**config.mk**
```make
export PLATFORM = ihp-sg13g2
export DESIGN_NAME = mem_xfer_ctrl
export DESIGN_NICKNAME = d
export VERILOG_FILES = /design/src/rtl/mem_xfer_ctrl.sv
export SDC_FILE = /design/constraint.sdc
export NUM_CORES = 1
export LEC_CHECK = 0
export BUFFER_PORTS_ARGS = -buffer_cell sg13g2_buf_2
export CORE_AREA = 18 18 81 84
export DETAILED_ROUTE_END_ITERATION = 10
export DIE_AREA = 0 0 99 102
export GPL_ROUTABILITY_DRIVEN = 0
export GPL_TIMING_DRIVEN = 0
export PLACE_DENSITY_LB_ADDON = 0.3
export SLEW_MARGIN = 40
export SYNTH_ARGS = -nofsm -noshare
export SYNTH_HDL_FRONTEND = slang
export SYNTH_SLANG_ARGS = --single-unit
```
**constraint.sdc**
```tcl
create_clock -name clk -period 0.88 [get_ports clk]
set_clock_uncertainty 0.15 [all_clocks]
set_input_delay 0.176 -clock clk [delete_from_list [all_inputs] [get_ports clk]]
set_output_delay 0.176 -clock clk [all_outputs]
set_load 0.01 [all_outputs]
```
**src/rtl/mem_xfer_ctrl.sv**
```systemverilog
// rtl/mem_xfer_ctrl.sv - MAR/MDR/memory read-write transaction sequencer
// Optional wait-state timeout abort enabled by defining MEM_TIMEOUT_EN.
module mem_xfer_ctrl #(
   parameter int TIMEOUT_CYCLES = 16,
   parameter int CNT_W          = 5
) (
   input  logic clk,
   input  logic reset_n,
   input  logic req_rd,
   input  logic req_wr,
   input  logic mem_ready,
   output logic busy,
   output logic done,
   output logic err,
   output logic mar_in,
   output logic mdr_in,
   output logic mdr_read,
   output logic mem_rd,
   output logic mem_wr
);

   if (TIMEOUT_CYCLES < 1 || TIMEOUT_CYCLES > (1 << CNT_W)) begin : g_bad_cfg
      $error("CNT_W too narrow for TIMEOUT_CYCLES-1");
   end

`ifdef MEM_TIMEOUT_EN
   typedef enum logic [2:0] {
      S_IDLE, S_ADDR, S_WDATA, S_RD_WAIT, S_WR_WAIT, S_DONE, S_ERR
   } state_t;
`else
   typedef enum logic [2:0] {
      S_IDLE, S_ADDR, S_WDATA, S_RD_WAIT, S_WR_WAIT, S_DONE
   } state_t;
`endif

   state_t r_state;
   state_t w_next;
   logic   r_is_rd;

   always_ff @(posedge clk or negedge reset_n) begin
      if (!reset_n) begin
         r_state <= S_IDLE;
         r_is_rd <= 1'b0;
      end else begin
         r_state <= w_next;
         // Read wins a tie; a simultaneous write is simply dropped.
         if (r_state == S_IDLE && (req_rd || req_wr))
            r_is_rd <= req_rd;
      end
   end

`ifdef MEM_TIMEOUT_EN
   logic [CNT_W-1:0] r_wait_cnt;
   logic             w_wait_st;
   logic             w_timeout;

   assign w_wait_st = (r_state == S_RD_WAIT) || (r_state == S_WR_WAIT);
   assign w_timeout = !mem_ready && (r_wait_cnt == CNT_W'(TIMEOUT_CYCLES - 1));

   // Held at zero outside the wait states, so every wait phase starts from 0.
   always_ff @(posedge clk or negedge reset_n) begin
      if (!reset_n)
         r_wait_cnt <= '0;
      else if (!w_wait_st)
         r_wait_cnt <= '0;
      else if (!mem_ready && r_wait_cnt != '1)
         r_wait_cnt <= r_wait_cnt + 1'b1;
   end
`else
   assign err = 1'b0;
`endif

   always_comb begin
      w_next   = r_state;
      busy     = 1'b0;
      done     = 1'b0;
`ifdef MEM_TIMEOUT_EN
      err      = 1'b0;
`endif
      mar_in   = 1'b0;
      mdr_in   = 1'b0;
      mdr_read = 1'b0;
      mem_rd   = 1'b0;
      mem_wr   = 1'b0;
      case (r_state)
         S_IDLE: begin
            if (req_rd || req_wr)
               w_next = S_ADDR;
         end
         S_ADDR: begin
            busy   = 1'b1;
            mar_in = 1'b1;
            w_next = r_is_rd ? S_RD_WAIT : S_WDATA;
         end
         S_WDATA: begin
            busy   = 1'b1;
            mdr_in = 1'b1;
            w_next = S_WR_WAIT;
         end
         S_RD_WAIT: begin
            busy     = 1'b1;
            mem_rd   = 1'b1;
            mdr_read = 1'b1;
            mdr_in   = mem_ready;
            if (mem_ready)
               w_next = S_DONE;
`ifdef MEM_TIMEOUT_EN
            else if (w_timeout)
               w_next = S_ERR;
`endif
         end
         S_WR_WAIT: begin
            busy   = 1'b1;
            mem_wr = 1'b1;
            if (mem_ready)
               w_next = S_DONE;
`ifdef MEM_TIMEOUT_EN
            else if (w_timeout)
               w_next = S_ERR;
`endif
         end
         S_DONE: begin
            done   = 1'b1;
            w_next = S_IDLE;
         end
`ifdef MEM_TIMEOUT_EN
         S_ERR: begin
            err    = 1'b1;
            w_next = S_IDLE;
         end
`endif
         default: w_next = S_IDLE;
      endcase
   end

endmodule

```
## Yosys cells after proc, flatten, opt, wreduce, memory -nomap -nowiden

Cells that the tools add are included.
Widths: inputs -> output; s select.

- Equal/unequal tests: 7
- Multiplexer cells: 10
- Reduce and logical (&&, ||, !) cells: 6

Operator list:

| operator | number |
|---|---|
| $pmux 3 s4 | 1 |
| $eq 3x2->1 const B | 2 |
| $eq 3x3->1 const B | 2 |
| $mux 1 | 6 |
| $mux 3 | 2 |
| $ne 2x1->1 const B | 2 |
| $reduce_or 4->1 | 1 |
| $eq 3x1->1 const B | 1 |
| $logic_not 3->1 | 1 |
| $pmux 1 s2 | 1 |
| $reduce_and 2->1 | 1 |
| $reduce_or 2->1 | 1 |
| $logic_and 1x1->1 | 1 |
| $logic_or 1x1->1 | 1 |

- Register bits: 4
- Output and inout bits: 8
- Logic and storage cells: 25

## Longest topological paths before layout

Gate-level depths: netlist of run 1.

- Depth in word-level cells: 4
- Gate-level depth with buffers: 3

## Least setup slack after synthesis of run 1

Ideal clock, no wire load.

- Kind: flip-flop to output port
- From: reg r_state[0]
- To: out mem_rd
- Arrival time: 0.572 ns
- Data required time: 0.554 ns
- Slack: -0.018 ns
- Cell stages (with the launch flop): 4
- Path buffers: 1
- Path through: dfrbpq_1 nor2b_1 and2_1 buf_1

- Cells in the longest elaborated chain, start to end: 2

RTL lines:

| what | line | RTL |
|---|---|---|
| start: declaration | 36 | `state_t r_state;` |
| start signal: assignment | 45 | `r_state <= w_next;` |
| $eq 3x2->1 | n/a |  |
| $mux 1 | n/a |  |
| end: declaration | 18 | `output logic mem_rd,` |

Every way passes these cells.

## Worst setup path after layout of run 1

- From: reg r_state[0]
- To: out mdr_in

- Cells in the longest elaborated chain, start to end: 2

RTL lines:

| what | line | RTL |
|---|---|---|
| $eq 3x2->1 | 85 | `case (r_state)` |
| $pmux 1 s2 (*) | 85 |  |
| end: declaration | 16 | `output logic mdr_in,` |

Mark *: on every way between the ends. The rest lies on a longest branch, timed or not.

==> results by group, run 1 <==
Outcome
  • Status: complete, but fails checks
  • Failing checks: negative setup slack

Routing
  • Detailed Route Iter0 Violations: 17
  • WL final: 1150 µm
  • Post-route DRC violation count: 0
  • Final antenna-violating net count: 0
  • Drt pass-1 iters: 3
  • Routed len/inst: 22.5 µm
  • Vias per cell: about 4.8
  • Via count: around 250

STA
  • Setup TNS: -0.759 ns
  • Fmax: 987 MHz
  • Period minus WS final: ~1.0 ns
  • Worst relative slew slack: 95.5%
  • Final setup margin: -0.133 ns
  • Max-fanout violation count: 0
  • Period utilization: 115%
  • Hold Vio Cnt, Final: 0
  • RSZ-0062 raised after global routing: yes
  • Pins over their slew limit: 0
  • Final setup viols: 7
  • Worst-Margin Slew: 0.112 ns

Synth
  • Leading area contributor after synthesis: dfrbpq_1
  • #FFs+latches synth: 4
  • Synthesized netlist cell count: 29
  • Most common cell in the netlist: dfrbpq_1
  • Area contributors post-synth: dfrbpq_1, o21ai_1, a21oi_1, and2_1, nor3_1
  • Top cells by count, synth: dfrbpq_1, inv_1, o21ai_1
  • Sequential-to-total area share from yosys stat: 46.2%
  • Syn_area_per_cell: 14.6 µm²
  • Netlist Area Pre-Place: 425 µm²
  • Synth cell types: 18
  • Post-synth net total: 34
  • Yosys Warn Count: 1
  • Yosys top cell area share: between 40% and 50%
  • Ys flop type: dfrbpq_1

Power and ir drop
  • VDD IR max: 4.75 mV
  • Static Leak: 212 nW
  • PwrDens: 1650 nW/µm²

Clock tree
  • Sink Count: 4
  • CTS tree: built
  • Root buffer cell: buf_2
  • Clock-pin slew on the worst setup and hold paths: roughly 0.04 ns
  • Clock buffer depth: 2
  • Num CTS Buffers: 3
  • H-tree depth: 1
  • Worst-Skew Late Latency: around 0.14 ns

Placed design
  • Hpwl dp: 837 µm
  • Worst slack, placed: -0.0422 ns
  • PortBufs: 11

Global route
  • Vias in the first global route: 285
  • Gr usage total: 1.87%
  • First-pass GRT wire length: 1830 µm
  • Initial antenna violation count: 0
  • Largest net degree at the start of global routing: 9
  • Gr ovfl total: 0

Floorplan
  • Top Ports: 13
  • Tapcells: 0
  • Die footprint: 10100 µm²
  • Die X-Extent: 99 µm
  • Starting Density: approximately a tenth
  • Die height: around 100 µm
  • FP Rows: 17
  • Core Area: between 4000 and 5000 µm²

Worst setup path
  • Startpoint Class: flip-flop
  • Worst EP arrival: 0.69 ns
  • CP startpoint: r_state[0]
  • CP Capture Type: output port
  • Worst Path Max Fanout: 4
  • Crit Path Class: flip-flop to output port
  • Crit-path most repeated cell: buf_2
  • Req. time, crit path: 0.55 ns
  • Reg-to-Reg Start: r_state[2]
  • Max incr delay on CP: around 0.19 ns
  • Crit-path cells: buf_2 -> nand2b_1 -> and3_1 -> buf_2
  • Max stage delay cell, worst path: dfrbpq_2

Final layout
  • Nets: 57
  • Layout cell share with drive strength beyond 1: 49.0%
  • Fillers: 310
  • Area Growth Syn to Fin: 51.7%
  • Ant diodes: 0

Hold path
  • Worst min path class: input pin to flip-flop
  • Worst Hold Launch: mem_ready

Flow run
  • Max Cap Violations: 0
## final timing paths
| check | to | slack, ns | cells past startpoint |
|---|---|---|---|
| max in group asynchronous | r_is_rd | 0.47 | 1 |
| max | mdr_in | -0.13 | 4 |
| min | r_state[1] | 0.04 | 2 |
| min reg2reg | r_state[1] | 0.18 | 1 |
| max reg2reg | r_is_rd | 0.03 | 4 |
| min in group asynchronous | r_state[1] | 0.08 | 1 |
## routing by layer
metal / GRT usage, % / wire length, µm
Metal5: 0 / 0
Metal4: 0 / 5
Metal3: 2.53 / 523
Metal2: 5.22 / 618
## critical path: cells and delay by family, from the launching register on
family	cells	cell delay (ns)
flip-flops	1	0.19
buffers and inverters	2	0.19
AND/OR/NAND/NOR	2	0.17
## cells by family (layout without fill, tap and decap cells)
kind of cell / count (synthesis) / count (layout) / share of synthesized area, %
AND/OR/NAND/NOR: 12 / 12 / 27.8
AO/OA/AOI/OAI: 6 / 6 / 13.7
buffers and inverters: 5 / 27 / 7.26
flip-flops: 4 / 4 / 46.2
other: 1 / 1 / 1.71
XOR/XNOR: 1 / 1 / 3.42
## where the power goes
group | switching (W) | internal [W]
Sequential | 0.0000630 | 0.000377
Clock | 0.0000527 | 0.0000793
Combinational | 0.000220 | 0.000269
Total | 0.000336 | 0.000726
## cells in the final DEF (no fill, tap or decap)
master,netlist,layout
a21oi_1,2,2
nor3_1,2,2
tielo,1,1
nor2_2,1,1
and2_1,2,2
nor2_1,1,1
dfrbpq_1,4,1
buf_1,2,7
buf_2,0,16
nor3_2,1,1
and3_1,1,1
a21o_1,1,1
dfrbpq_2,0,3
o21ai_1,3,3
nor2b_2,0,1
buf_8,0,1
xnor2_1,1,1
nand2_2,0,1
inv_2,0,1
nand2b_1,1,1
inv_1,3,2
or2_1,1,1
## registers in the layout, summed over array words and instances, names as in the netlist
signal   count
r_is_rd      1
r_state      3
## stage by stage
step                      cells  hold slack (ns)  util (%)  instance area (µm²)  power, W
after global placement       40            0.186      13.2                  530  0.000822
final                        51           0.0390      16.1                  644   0.00106
after CTS                    52           0.0362      15.7                  631   0.00104
after floorplan              29            0.102         -                  430  0.000658
after global routing         51           0.0349      16.1                  644   0.00115
after detailed placement     40            0.181      13.2                  530  0.000820
## timing repair
item	in CTS	in global routing
hold buffers	0	0
pin swaps	3	3
gates resized for setup	3	3
setup buffers	8	2
endpoints found under the setup margin	7	9
## layout make-up
class / count / area [µm²] / share of cell area [%]
clock buffers: 4 / 34.5 / 5.35
tie cells: 1 / 7.26 / 1.13
repair buffers: 18 / 171 / 26.5
plain buffers: 2 / 14.5 / 2.25
inverters: 3 / 18.1 / 2.82
multi-input cells: 19 / 198 / 30.7
flip-flops and latches: 4 / 201 / 31.3
Power figures use the tool's default switching activity.
==> run 2, diff against run 1 <==
--- a/config.mk
+++ b/config.mk
@@ -7,11 +7,13 @@
 export LEC_CHECK = 0
 export BUFFER_PORTS_ARGS = -buffer_cell sg13g2_buf_2
 export CORE_AREA = 18 18 81 84
+export CTS_CLUSTER_DIAMETER = 30
 export DETAILED_ROUTE_END_ITERATION = 10
 export DIE_AREA = 0 0 99 102
 export GPL_ROUTABILITY_DRIVEN = 0
 export GPL_TIMING_DRIVEN = 0
 export PLACE_DENSITY_LB_ADDON = 0.3
+export SETUP_SLACK_MARGIN = 0.5
 export SLEW_MARGIN = 40
 export SYNTH_ARGS = -nofsm -noshare
 export SYNTH_HDL_FRONTEND = slang
==> run 2 against run 1 <==
Utilization rose by 1.7 points. Worst hold slack better by 0.00059 ns. Global-route usage shrank 0.083 points. Sequential share of layout area decreased by 3.0 points. Total power up 7.8%. The run still ends with negative setup slack unresolved. Combinational power grew 15%. Non-clock buffer count rose by 2. Flip-flop and latch count did not move. Maximum frequency decreased by 1.3%. Cell count increased by 3.9%. Sequential power up 2%.
==> results by group, run 2 (synthesis results as in run 1) <==
Global route
  • Vias in the first global route: 271
  • Gr ovfl total: 0
  • Gr usage total: roughly 1.8%
  • First-pass GRT wire length: around 1700 µm
  • Initial antenna violation count: 0
  • Largest net degree at the start of global routing: 9

Floorplan
  • Die X-Extent: 99 µm
  • FP Rows: 17
  • Die footprint: between 10000 and 15000 µm²
  • Starting Density: between 10% and 20%
  • Core Area: 4010 µm²
  • Die height: 102 µm
  • Top Ports: 13
  • Tapcells: 0

Routing
  • Final antenna-violating net count: 0
  • Drt pass-1 iters: 2
  • WL final: 1080 µm
  • Vias per cell: 4.58
  • Post-route DRC violation count: 0
  • Via count: 243
  • Routed len/inst: a little over 20 µm
  • Detailed Route Iter0 Violations: 24

Worst setup path
  • Crit-path cells: nor2b_2 -> and2_1 -> buf_2 -> buf_8
  • CP startpoint: r_state[0]
  • Worst EP arrival: 0.70 ns
  • Req. time, crit path: 0.55 ns
  • Reg-to-Reg Start: r_state[2]
  • Reg2reg end: r_is_rd
  • Startpoint Class: flip-flop
  • Worst Path Max Fanout: 3
  • R2r worst-path depth: 4
  • Max incr delay on CP: 0.20 ns
  • CP endpoint: mem_rd
  • FF-to-FF setup slack: 0.03 ns
  • Crit Path Class: flip-flop to output port
  • CP Capture Type: output port
  • Max stage delay cell, worst path: dfrbpq_2

Power and ir drop
  • VDD IR max: 6.00 mV
  • Static Leak: roughly 210 nW
  • PwrDens: 1600 nW/µm²

Clock tree
  • H-tree depth: 1
  • Root buffer cell: buf_2
  • Worst-Skew Late Latency: 0.14 ns
  • Clock-pin slew on the worst setup and hold paths: around 0.040 ns
  • Sink Count: 4
  • Hold_buf cts: 0
  • Num CTS Buffers: 3
  • Clock buffer depth: 2
  • CTS tree: built

STA
  • Max-fanout violation count: 0
  • Worst-Margin Slew: 0.0993 ns
  • Worst relative slew slack: 96.0%
  • Period minus WS final: between 1 and 1.5 ns
  • Final setup viols: 7
  • Fmax: 974 MHz
  • Pins over their slew limit: 0
  • Hold_ws: 0.0396 ns
  • Final setup margin: -0.146 ns
  • Hold Vio Cnt, Final: 0
  • RSZ-0062 raised after global routing: yes
  • Period utilization: 117%

Placed design
  • Hpwl dp: 793 µm
  • Worst slack, placed: -0.0361 ns
  • PortBufs: 11

Final layout
  • Top flop regs: r_state (3), r_is_rd (1)
  • Layout cell share with drive strength beyond 1: 50.9%
  • Commonest non-fill, non-tap cell in the layout: buf_2
  • Nets: 59
  • Commonest cells after routing, fill and taps aside: buf_2, buf_1, buf_8
  • Area Growth Syn to Fin: 67.9%
  • Largest register FFs: 3
  • Largest reg by FF count: r_state
  • Ant diodes: 0

Flow run
  • Max Cap Violations: 0

Outcome
  • Status: complete, but fails checks
  • Failing checks: negative setup slack

Hold path
  • Worst min path class: input pin to async pin
-- run 2: cell types whose count changed in the layout (fill, tap and decap cells not counted), sizes merged --
| cell | previous run | this run |
|---|---|---|
| buf | 24 | 26 |
-- run 2: power breakdown --
group / internal [W] / switching [W]
Combinational: 0.000335 / 0.000226
Clock: 0.0000794 / 0.0000546
Sequential: 0.000377 / 0.0000710
-- run 2: layer usage --
metal	global-route usage, %	wire length [µm]	vias to the layer above
Metal1	-	-	142
Metal2	5.03	604	101
Metal3	2.38	471	0
Metal4	0	0	0
Metal5	0	0	-
-- run 2: through the flow --
step | area (µm²) | power (W) | instances | setup TNS [ns] | util, %
floorplan | 435 | 0.000670 | 29 | 0 | -
global placement | 535 | 0.000833 | 40 | -0.0357 | 13.3
detailed placement | 535 | 0.000832 | 40 | -0.0361 | 13.3
CTS | 642 | 0.00106 | 48 | -0.835 | 16.0
global route | 713 | 0.00124 | 53 | -1.16 | 17.8
finish | 713 | 0.00114 | 53 | -0.793 | 17.8
-- run 2: worst min path at each step --
| stage | to | slack [ns] |
|---|---|---|
| 2_1_floorplan | r_state[1] | 0.10 |
| 3_3_place_gp | r_state[1] | 0.19 |
| 3_5_place_dp | r_state[1] | 0.18 |
| 4_1_cts | r_is_rd | 0.04 |
| 5_1_grt | r_is_rd | 0.03 |
| 6_report | r_is_rd | 0.04 |
-- run 2: cell type report --
cell class / count / area [µm²]
flip-flops and latches: 4 / 201
repair buffers: 20 / 227
clock buffers: 4 / 34.5
multi-input cells: 19 / 209
inverters: 3 / 18.1
fillers: 306 / 3300
tie cells: 1 / 7.26
plain buffers: 2 / 16.3
-- run 2: what timing repair did --
action | in CTS | in global routing
pin swaps | 2 | 7
resized for setup | 5 | 4
cloned | 0 | 0
endpoints found under the hold margin | 0 | 0
setup endpoints to repair | 15 | 11
setup buffers | 4 | 5
-- run 2: critical path, delay by kind of cell (launching register included) --
| family | cells | cell delay, ns |
|---|---|---|
| flops | 1 | 0.20 |
| buf+inv | 2 | 0.15 |
| simple gates | 2 | 0.21 |
==> run 3, diff against run 2 <==
--- a/config.mk
+++ b/config.mk
@@ -13,6 +13,8 @@
 export GPL_ROUTABILITY_DRIVEN = 0
 export GPL_TIMING_DRIVEN = 0
 export PLACE_DENSITY_LB_ADDON = 0.3
+export RECOVER_POWER = 50
+export REMOVE_ABC_BUFFERS = 1
 export SETUP_SLACK_MARGIN = 0.5
 export SLEW_MARGIN = 40
 export SYNTH_ARGS = -nofsm -noshare
==> constraint.sdc (replaced) <==
create_clock -name clk -period 1 [get_ports clk]
set_clock_uncertainty 0.15 [all_clocks]
set_input_delay 0.2 -clock clk [delete_from_list [all_inputs] [get_ports clk]]
set_output_delay 0.2 -clock clk [all_outputs]
set_load 0.01 [all_outputs]
==> run 3 against run 2 <==
The run still ends with negative setup slack unresolved. Worst hold slack better by 0.036 ns. Utilization down 0.54 points. Sequential power down 13%. Count of clock-buffer cells in the layout down 1. Critical path type unchanged. Critical endpoint is now mdr_in. Largest power group unchanged.
==> results by group, run 3 (synthesis results as in run 1) <==
STA
  • Max-fanout violation count: 0
  • Worst-Margin Slew: ~0.11 ns
  • Hold Vio Cnt, Final: 0
  • Final setup viols: 1
  • Worst relative slew slack: 95.6%
  • Period utilization: 102%
  • RSZ-0062 raised after global routing: yes
  • Setup TNS: -0.0213 ns
  • Final setup margin: -0.0213 ns
  • Fmax: 979 MHz
  • Period minus WS final: slightly above 1 ns
  • Pins over their slew limit: 0

Power and ir drop
  • Clock share of power: 9.9%
  • Switching share of power: around a third
  • VDD IR max: slightly below 4 mV
  • Sequential share of power: slightly below 40%
  • PwrDens: 1440 nW/µm²
  • Internal power: around 0.00068 W
  • Net switching power: 0.000317 W
  • Logic pwr share: between 50 and 60%
  • Static Leak: 209 nW

Placed design
  • Hpwl dp: ~800 µm
  • Placed insts: 38
  • Placed cell area: 510 µm²
  • PortBufs: 11

Global route
  • Initial antenna violation count: 0
  • First-pass GRT wire length: 1760 µm
  • Gr ovfl total: 0
  • Gr usage total: 1.76%
  • Largest net degree at the start of global routing: 7
  • Vias in the first global route: 296

Final layout
  • Layout cell share with drive strength beyond 1: between 40% and 50%
  • Largest register FFs: 3
  • Area Growth Syn to Fin: 62.8%
  • Nets: 61
  • Core Util, Final: 17.2%
  • Largest reg by FF count: r_state
  • Design Area, Final: 691 µm²
  • Top flop regs: r_state (3), r_is_rd (1)
  • Filler-free cell count of the finished design: 54
  • Storage cell area: 201 µm²
  • Commonest non-fill, non-tap cell in the layout: buf_2
  • Area of the multi-input gates: 210 µm²
  • Commonest cells after routing, fill and taps aside: buf_2, buf_1, o21ai_1, dfrbpq_2
  • Fillers: slightly above 300
  • Ant diodes: 0

Worst setup path
  • Reg-to-Reg Start: r_state[2]
  • R2r worst-path depth: 5
  • FF-to-FF setup slack: 0.10 ns
  • Startpoint Class: flip-flop
  • Req. time, crit path: 0.65 ns
  • Crit Path Class: flip-flop to output port
  • CP endpoint: mdr_in
  • Worst EP arrival: roughly 0.67 ns
  • Reg2reg end: r_is_rd
  • CP startpoint: r_state[0]
  • CP Capture Type: output port
  • Worst Path Max Fanout: 5

Clock tree
  • CTS tree: built
  • Root buffer cell: buf_2
  • Clock buffer depth: 2
  • H-tree depth: 1
  • Clock-pin slew on the worst setup and hold paths: around 0.030 ns
  • Hold_buf cts: 0
  • Num CTS Buffers: 3
  • Worst-Skew Late Latency: approximately 0.14 ns
  • Sink Count: 4

Routing
  • Routed len/inst: 20.9 µm
  • Final antenna-violating net count: 0
  • Via count: 250
  • Vias per cell: 4.63
  • Drt pass-1 iters: 2
  • Post-route DRC violation count: 0
  • WL final: 1130 µm
  • Detailed Route Iter0 Violations: 38

Hold path
  • Worst min path class: input pin to flip-flop
  • Worst Hold Launch: mem_ready

Floorplan
  • Core Area: 4010 µm²
  • Die X-Extent: 99 µm
  • Tapcells: 0
  • Starting Density: 10.6%
  • Die height: 102 µm
  • FP Rows: 17
  • Die footprint: 10100 µm²
  • Top Ports: 13

Flow run
  • Max Cap Violations: 0

Outcome
  • Failing checks: negative setup slack
  • Status: complete, but fails checks
[run 3: cell types whose count changed in the layout (fill, tap and decap cells not counted), sizes merged]
cell	delta
buf	+1
[run 3: worst min path at each step]
stage	endpoint	cells past startpoint
6_report	r_state[1]	2
4_1_cts	r_state[1]	2
5_1_grt	r_state[1]	2
2_1_floorplan	r_state[1]	1
3_5_place_dp	r_is_rd	3
3_3_place_gp	r_is_rd	3
[run 3: worst max-delay path: stages (launching register included)]
cell and delay, ns:
dfrbpq_2 0.20, buf_1 0.08, nand2b_1 0.04, and3_1 0.13, buf_2 0.09
[run 3: final cells by class]
| type | count | area share, % |
|---|---|---|
| repair buffers | 24 | 32.8 |
| clock buffers | 3 | 3.94 |
| tie cells | 1 | 1.05 |
| inverters | 3 | 2.62 |
| flip-flops and latches | 4 | 29.1 |
| multi-input cells | 19 | 30.4 |
[run 3: metrics by stage]
step           hold slack (ns)  setup slack (ns)  power [W]
2_1_floorplan            0.126             0.151   0.000562
3_3_place_gp             0.188            0.0444   0.000703
3_5_place_dp             0.190            0.0468   0.000703
4_1_cts                 0.0699           -0.0156   0.000879
5_1_grt                 0.0824           -0.0659    0.00108
6_report                0.0753           -0.0213   0.000995
[run 3: timing repair]
action                                  in CTS  in global routing
pin swaps                                    3                  3
resized for setup                            5                  8
setup buffers                                8                  5
endpoints found under the setup margin      11                 11
[run 3: per-layer routing]
metal	GRT usage, %	wire (µm)	vias up
Metal5	0	0	-
Metal4	0	0	0
Metal3	3.05	510	0
Metal2	4.09	615	105
Metal1	-	-	145
[run 3: power groups by stage]
stage                     clock network [W]  registers, W  logic, W
final                             0.0000983      0.000391  0.000506
after floorplan                           0      0.000375  0.000187
after global routing               0.000110      0.000403  0.000569
after detailed placement                  0      0.000396  0.000308
after global placement                    0      0.000397  0.000306
after CTS                         0.0000997      0.000391  0.000389
